[config.mk]
export PLATFORM = asap7
export DESIGN_NAME = eth_fifo_pkt_reader
export DESIGN_NICKNAME = d
export VERILOG_FILES = /design/src/rtl/eth_fifo_pkt_reader.sv
export SDC_FILE = /design/constraint.sdc
export NUM_CORES = 1
export LEC_CHECK = 0
export BUFFER_PORTS_ARGS = -buffer_cell BUFx4_ASAP7_75t_R
export CAP_MARGIN = 25
export CORE_MARGIN = 1.2
export CORE_UTILIZATION = 47
export CORNER = BC
export DETAILED_ROUTE_END_ITERATION = 7
export GPL_ROUTABILITY_DRIVEN = 0
export MAX_ROUTING_LAYER = M5
export PLACE_DENSITY_LB_ADDON = 0.1
export SKIP_LAST_GASP = 1
export SLEW_MARGIN = 20
export SYNTH_ARGS = -nofsm -noshare
export SYNTH_HDL_FRONTEND = slang
export SYNTH_SLANG_ARGS = --single-unit
[constraint.sdc]
# times in ps, capacitances in fF
create_clock -name clk -period 410 [get_ports clk]
set_input_delay 102.5 -clock clk [delete_from_list [all_inputs] [get_ports clk]]
set_output_delay 102.5 -clock clk [all_outputs]
set_load 2 [all_outputs]
[src/rtl/eth_fifo_pkt_reader.sv]
// eth_fifo_pkt_reader: drains an 8-bit Ethernet FIFO into the UDP TX engine.
// Launches a packet when PKT_MAX bytes are stored or data has sat idle for
// TIMEOUT cycles, then streams bytes on the engine's tx_req handshake.
//
// Ports:
//   clk, rst_n          system clock, async active-low reset
//   fifo_wr_en          mirror of upstream FIFO write strobe
//   fifo_full/empty     FIFO status flags
//   fifo_rd_en          FIFO read enable (combinational from tx_req)
//   fifo_rd_data        FIFO read data, valid 1 cycle after fifo_rd_en
//   tx_start_en         one-cycle packet launch pulse
//   tx_byte_num         payload length, held until next launch
//   tx_req, tx_done     UDP TX byte request / packet complete
//   tx_data             payload byte (pass-through of fifo_rd_data)
//   busy                high outside IDLE
//   underrun            pulse: byte requested while FIFO empty
module eth_fifo_pkt_reader #(
    parameter int PKT_MAX = 1024,
    parameter int TIMEOUT = 125000,
    parameter int DEPTH_W = 11
) (
    input  logic        clk,
    input  logic        rst_n,
    input  logic        fifo_wr_en,
    input  logic        fifo_full,
    input  logic        fifo_empty,
    output logic        fifo_rd_en,
    input  logic [7:0]  fifo_rd_data,
    output logic        tx_start_en,
    output logic [15:0] tx_byte_num,
    input  logic        tx_req,
    output logic [7:0]  tx_data,
    input  logic        tx_done,
    output logic        busy,
    output logic        underrun
);

    localparam int CW = DEPTH_W + 1;
    localparam int TW = $clog2(TIMEOUT);

    localparam logic [CW-1:0] PKT_LEN  = CW'(PKT_MAX);
    localparam logic [CW-1:0] C_ONE    = CW'(1);
    localparam logic [TW-1:0] T_ONE    = TW'(1);
    localparam logic [TW-1:0] TMO_LAST = TW'(TIMEOUT - 1);

    typedef enum logic [1:0] {
        IDLE,
        START,
        SEND,
        WAIT_DONE
    } state_t;

    state_t state, state_nx;

    logic [CW-1:0] occ;
    logic [CW-1:0] len;
    logic [CW-1:0] rd_cnt;
    logic [TW-1:0] timer;

    logic wr_acc;
    logic full_go;
    logic tmo_go;
    logic rd_left;

    assign wr_acc  = fifo_wr_en & ~fifo_full;
    assign full_go = occ >= PKT_LEN;
    assign tmo_go  = (occ != '0) && (timer == TMO_LAST);
    assign rd_left = rd_cnt < len;

    assign busy        = state != IDLE;
    assign tx_data     = fifo_rd_data;
    assign tx_byte_num = 16'(len);

    always_ff @(posedge clk or negedge rst_n) begin
        if (!rst_n) begin
            state <= IDLE;
        end else begin
            state <= state_nx;
        end
    end

    always_comb begin
        state_nx    = state;
        fifo_rd_en  = 1'b0;
        tx_start_en = 1'b0;
        unique case (state)
            IDLE: begin
                if (full_go || tmo_go) begin
                    state_nx = START;
                end
            end
            START: begin
                tx_start_en = 1'b1;
                state_nx    = SEND;
            end
            SEND: begin
                fifo_rd_en = tx_req & ~fifo_empty & rd_left;
                // tx_done here is an early abort; leftovers stay queued
                if (tx_done) begin
                    state_nx = IDLE;
                end else if (fifo_rd_en && (rd_cnt == len - C_ONE)) begin
                    state_nx = WAIT_DONE;
                end
            end
            WAIT_DONE: begin
                if (tx_done) begin
                    state_nx = IDLE;
                end
            end
            default: state_nx = IDLE;
        endcase
    end

    always_ff @(posedge clk or negedge rst_n) begin
        if (!rst_n) begin
            occ <= '0;
        end else begin
            unique case ({wr_acc, fifo_rd_en})
                2'b10:   occ <= occ + C_ONE;
                2'b01:   occ <= occ - C_ONE;
                default: occ <= occ;
            endcase
        end
    end

    // Idle timer only runs while waiting in IDLE with data stored
    always_ff @(posedge clk or negedge rst_n) begin
        if (!rst_n) begin
            timer <= '0;
        end else if (state != IDLE || wr_acc) begin
            timer <= '0;
        end else if (occ != '0) begin
            timer <= timer + T_ONE;
        end
    end

    always_ff @(posedge clk or negedge rst_n) begin
        if (!rst_n) begin
            len <= '0;
        end else if (state == IDLE) begin
            if (full_go) begin
                len <= PKT_LEN;
            end else if (tmo_go) begin
                len <= occ;
            end
        end
    end

    always_ff @(posedge clk or negedge rst_n) begin
        if (!rst_n) begin
            rd_cnt <= '0;
        end else if (state == START) begin
            rd_cnt <= '0;
        end else if (fifo_rd_en) begin
            rd_cnt <= rd_cnt + C_ONE;
        end
    end

    always_ff @(posedge clk or negedge rst_n) begin
        if (!rst_n) begin
            underrun <= 1'b0;
        end else begin
            underrun <= (state == SEND) & tx_req & fifo_empty & rd_left;
        end
    end

endmodule

Word level (Yosys, flattened, before mapping)
Index checks and enable logic that the tools add are counted.

Bits in registers: 56. Input bits: 15. Output and inout port bits: 28. Word-level logic and storage cells: 58.

Add/subtract/negate cells: 5. Magnitude comparators: 2. Equal/unequal tests: 10. Mux-type cells: 14. Bitwise operators: 8. Reductions and logical operators: 13.

Operators with widths (count): $mux 12 (4); $mux 17 (2); $add 12x1->12 const B (2); $pmux 12 s2 (1); $sub 12x1->12 const B (2); $add 17x1->17 const B (1); $eq 17x17->1 const B (1); $eq 12x12->1 (1); $ge 12x11->1 const B (1); $lt 12x12->1 (1); $reduce_bool 12->1 (1); $reduce_bool 2->1 (5); $mux 2 (4); $pmux 2 s4 (1); $and 1x1->1 (6); $eq 2x2->1 const B (3); $eq 2x1->1 const B (2); $ne 2x2->1 const B (2); $ne 3x3->1 const B (1); $reduce_and 3->1 (1); $logic_and 1x1->1 (2); $logic_not 2->1 (1); $logic_or 1x1->1 (2); $mux 1 (2); 2 further kinds (3).

Longest topological paths before layout
Depth in word-level cells: 7. Mapped depth: 16. Mapped depth without buffers: 15.

Worst setup path after synthesis
No wires, ideal clock.

Path type: flip-flop to flip-flop. Start: reg len[6]. End: reg occ[10]. Setup time: 15.4 ps. Arrival: 398.7 ps. Required time: 394.6 ps. Setup slack: -4.2 ps. Stages on the path, launching flop included: 16. Buffers on the path: 0. Clock period less this slack: 414.2 ps. Path through: DFFASRHQNx1 -> XNOR2x1 -> AND2x2 -> OA211x2 -> OA21x2 -> OR5x1 -> OR3x2 -> INVx5 -> FAx1 -> OR3x1 -> OR3x1 -> OR4x1 -> INVx1 -> AND4x1 -> OR2x2 -> XNOR2x1.

Cells in the longest elaborated chain, start to end: 5. Elaborated cells between the ends (all ways): 7. Those cells by class: order compare (1); eq/ne (2); mux (2); bitwise (1); reduce/logical (1).

RTL lines: from (decl) (line 56) `logic [CW-1:0] len;`; from (signal assigned) (line 139) `len <= '0;`; from (signal assigned) (line 142) `len <= PKT_LEN;`; from (signal assigned) (line 144) `len <= occ;`; $lt 12x12->1 * (line 68) `assign rd_left = rd_cnt < len;`; $and 1x1->1 * (line 97) `fifo_rd_en = tx_req & ~fifo_empty & rd_left;`; $mux 1 * (line 86) `unique case (state)`; $eq 2x1->1 or $eq 2x2->1 (tied branches) (line 118) `unique case ({wr_acc, fifo_rd_en})`; $pmux 12 s2 or $reduce_bool 2->1 (tied branches); to (signal assigned) (line 119) `2'b10: occ <= occ + C_ONE;`; to (signal assigned) (line 120) `2'b01: occ <= occ - C_ONE;`; to (decl) (line 55) `logic [CW-1:0] occ;`.

Mark *: on every way between the ends. The rest lies on a longest branch, timed or not. A chain may end at the register's enable or synchronous reset.

Final worst setup path
Start: reg rd_cnt[4]. End: out fifo_rd_en.

Cells in the longest elaborated chain, start to end: 3.

RTL lines: from (decl) (line 57) `logic [CW-1:0] rd_cnt;`; from (signal assigned) (line 155) `rd_cnt <= rd_cnt + C_ONE;`; $lt 12x12->1 (line 68); $and 1x1->1 (line 97); $mux 1 (line 86); to (decl) (line 27) `output logic fifo_rd_en,`.

Every way passes these cells.

==> flow_summary_export.csv <==
group,metric,value,unit
synth,yosys_warnings,1,
critical_path,r2r_setup_slack,12,ps
synth,synthCells,404,
cts,h-tree-depth,2,
grt,grt_use_m2,0.165,
grt,grt_pass1_wl,1660,um
place,io_buffers,21,
synth,yosysUniqueCellTypes,37,
cts,cts-root-buf,"BUFx4",
cts,cts-buffers-inserted,5,
timing,fin_setup_tns,0,ps
cts,ctsResizeCount,0,
critical_path,worstPathArrival,298,ps
routing,vias_per_cell,6.73,
critical_path,worst_setup_path_end_kind,"primary output",
finish,antenna_cells,0,
timing,max_freq,2500,MHz
place,dpl_cell_area,59.5,um^2
floorplan,initial_core_util,0.483,
floorplan,row_count,39,
timing,period_share,0.977,
timing,min_period,400,ps
grt,grt_max_degree,56,
grt,grt_pass1_vias,3453,
critical_path,worstReg2RegEnd,"occ[10]$_DFFE_PN0P_",
floorplan,ios,43,
finish,layout-drive-gt1-share,0.283,
finish,design_area,60.3,um^2
synth,synth_top_area_share,0.385,
finish,nets,486,
hold_path,hold_start,"len[0]$_DFFE_PN0P_",
routing,ant_nets,0,
grt,grt_util_m4,0.0185,
cts,cts_setup_buffers,0,
routing,dr.first_iter.drc_count,80,
cts,ctsHoldBuffers,0,
critical_path,startpoint_type,"flip-flop",
floorplan,fp.dieW,13.1,um
timing,hold_violations,0,
timing,finalWorstSetupSlack,9.57,ps
timing,slew_headroom,0.631,
cts,cts_tree,"built",
synth,synth_area_leaders,"DFFASRHQNx1, XNOR2x2, OAI21x1",
grt,gr-usage-all-layers,0.0929,
job,cap_violations,0,
floorplan,die_h,13.1,um
power_and_ir_drop,power.total,849,uW
critical_path,r2r_cells,15,
grt,grtUsagem3,0.143,
routing,drc,0,
cts,clk_path_buf_depth,2,
floorplan,core_area,112,um^2
status,outcome,"finished, final reports clean",
grt,grt_overflow,0,
synth,synth_common_cells,"DFFASRHQNx1, INVx1, OR3x1",
finish,synthToLayoutAreaGrowth,11.5,%
critical_path,required,308,ps
synth,post_synth.cell_area_avg,0.134,um^2
cts,path_clk_slew,23,ps
synth,syn_area,54.1,um^2
power_and_ir_drop,peakVddDrop,3.81,mV
cts,clock_sinks,55,
timing,whs,45.2,ps
routing,vias,3690,
routing,dr.pass1.iters,4,
synth,ys_ff_latch,55,
synth,async_flop_share,1.00,
timing,tightest_slew,118,ps
timing,fin_skew,4.48,ps
synth,ys_seq_area_frac,0.385,
grt,grt.busiest_layer,"M2",
place,hpwl,767,um
routing,postRouteWirelength,1010,um
power_and_ir_drop,p_leak,33.1,nW
place,dp_slack,19.3,ps
timing,rsz0062_at_grt,"no",
hold_path,holdPathEnd,"len[0]$_DFFE_PN0P_",
synth,synthMostInstantiatedCell,"DFFASRHQNx1",
synth,synth_top_area_cell,"DFFASRHQNx1",
finish,n_fill_cell,623,
hold_path,hp-class,"flip-flop to flip-flop",
synth,ys.flop_type,"DFFASRHQNx1",
routing,wl_per_cell,1.84,um
timing,setup_violations,0,
floorplan,die-area,172,um^2
critical_path,worst-setup-path-type,"flip-flop to primary output",
hold_path,whs_path_depth,1,
cts,clk_latency,46,ps
critical_path,crit-reg2reg-launch,"rd_cnt[4]$_DFFE_PN0P_",
critical_path,critPathMaxFanout,7,
power_and_ir_drop,powerDensity,14100,nW/um^2
timing,slew_viol_final,0,
[worst max path at each step]
stage                               start             endpoint  slack [ps]  cells after the start
finish              rd_cnt[4]$_DFFE_PN0P_           fifo_rd_en          10                      9
global route        rd_cnt[7]$_DFFE_PN0P_           fifo_rd_en           2                      9
CTS                 rd_cnt[4]$_DFFE_PN0P_           fifo_rd_en          11                      9
detailed placement  rd_cnt[7]$_DFFE_PN0P_  occ[10]$_DFFE_PN0P_          19                     15
global placement    rd_cnt[7]$_DFFE_PN0P_  occ[10]$_DFFE_PN0P_          22                     15
floorplan              len[6]$_DFFE_PN0P_  occ[10]$_DFFE_PN0P_         0.3                     15
[registers in the layout, summed over array words and instances, names as in the netlist]
| signal | cells |
|---|---|
| timer | 17 |
| len | 11 |
| state | 2 |
| underrun | 1 |
| occ | 12 |
| rd_cnt | 12 |
[where the power goes]
| part | total [mW] | internal (mW) | switching [mW] |
|---|---|---|---|
| Clock | 0.114 | 0.0482 | 0.0662 |
| Sequential | 0.278 | 0.205 | 0.0732 |
| Combinational | 0.456 | 0.234 | 0.222 |
| Total | 0.849 | 0.487 | 0.362 |
[cells in the final DEF (no fill, tap or decap), types with 2 or more instances in the layout]
cell type | synthesis | final
INVx1 | 49 | 49
OAI21x1 | 24 | 24
AND4x1 | 11 | 11
AO22x1 | 2 | 2
OR3x2 | 3 | 3
AND3x1 | 28 | 28
BUFx4 | 0 | 26
AND5x1 | 6 | 6
NOR2x1 | 12 | 12
OR3x1 | 30 | 30
OA21x2 | 14 | 14
XNOR2x2 | 22 | 22
BUFx3 | 3 | 14
TIELOx1 | 1 | 5
OR4x1 | 8 | 8
DFFASRHQNx1 | 55 | 55
INVx5 | 1 | 2
NAND2x1 | 16 | 16
OA22x2 | 2 | 2
XNOR2x1 | 3 | 3
XOR2x2 | 7 | 7
AOI21x1 | 2 | 2
OR2x2 | 10 | 10
OR5x1 | 3 | 3
TIEHIx1 | 1 | 55
AOI22x1 | 2 | 2
AO32x1 | 6 | 6
AO21x1 | 18 | 18
OA211x2 | 7 | 7
AND2x2 | 21 | 21
[kinds of logic after synthesis]
logic type,synth area share
adders and majority gates,0.00377
buffers and inverters,0.0964
AOI/OAI and AO/OA,0.162
xor gates and xnor gates,0.0956
DFF,0.385
other,0.00162
and+or+nand+nor,0.255
[through the flow]
step,util,instances
4_1_cts,0.539,548
5_1_grt,0.539,548
2_1_floorplan,-,462
6_report,0.539,548
3_3_place_gp,0.531,541
3_5_place_dp,0.531,541
[area by class of cell]
| type | instances | area, um^2 | area share |
|---|---|---|---|
| tie cells | 60 | 2.62 | 0.0435 |
| multi-input cells | 261 | 28.0 | 0.464 |
| repair buffers | 35 | 3.37 | 0.0558 |
| clock buffers | 6 | 0.744 | 0.0123 |
| inverters | 52 | 2.41 | 0.0399 |
| clock inverters | 1 | 0.102 | 0.00169 |
| well taps | 78 | 2.27 | 0.0377 |
| flip-flops and latches | 55 | 20.8 | 0.346 |
[critical path, cell delays in order (launching register included)]
cell and delay [ps]:
DFFASRHQNx1 55, XNOR2x2 32, OA21x2 14, AND3x1 12, OA211x2 28, OR5x1 38
BUFx3 19, OR2x2 21, INVx4 10, BUFx4 20
[metal layers]
| metal | routed length, um | part of all wire |
|---|---|---|
| M2 | 403 | 0.40 |
| M3 | 512 | 0.51 |
| M4 | 63 | 0.062 |
| M5 | 31 | 0.031 |
| M6 | 0 | 0 |
| M7 | 0 | 0 |
Note: power is estimated with default switching activity, not from simulation.
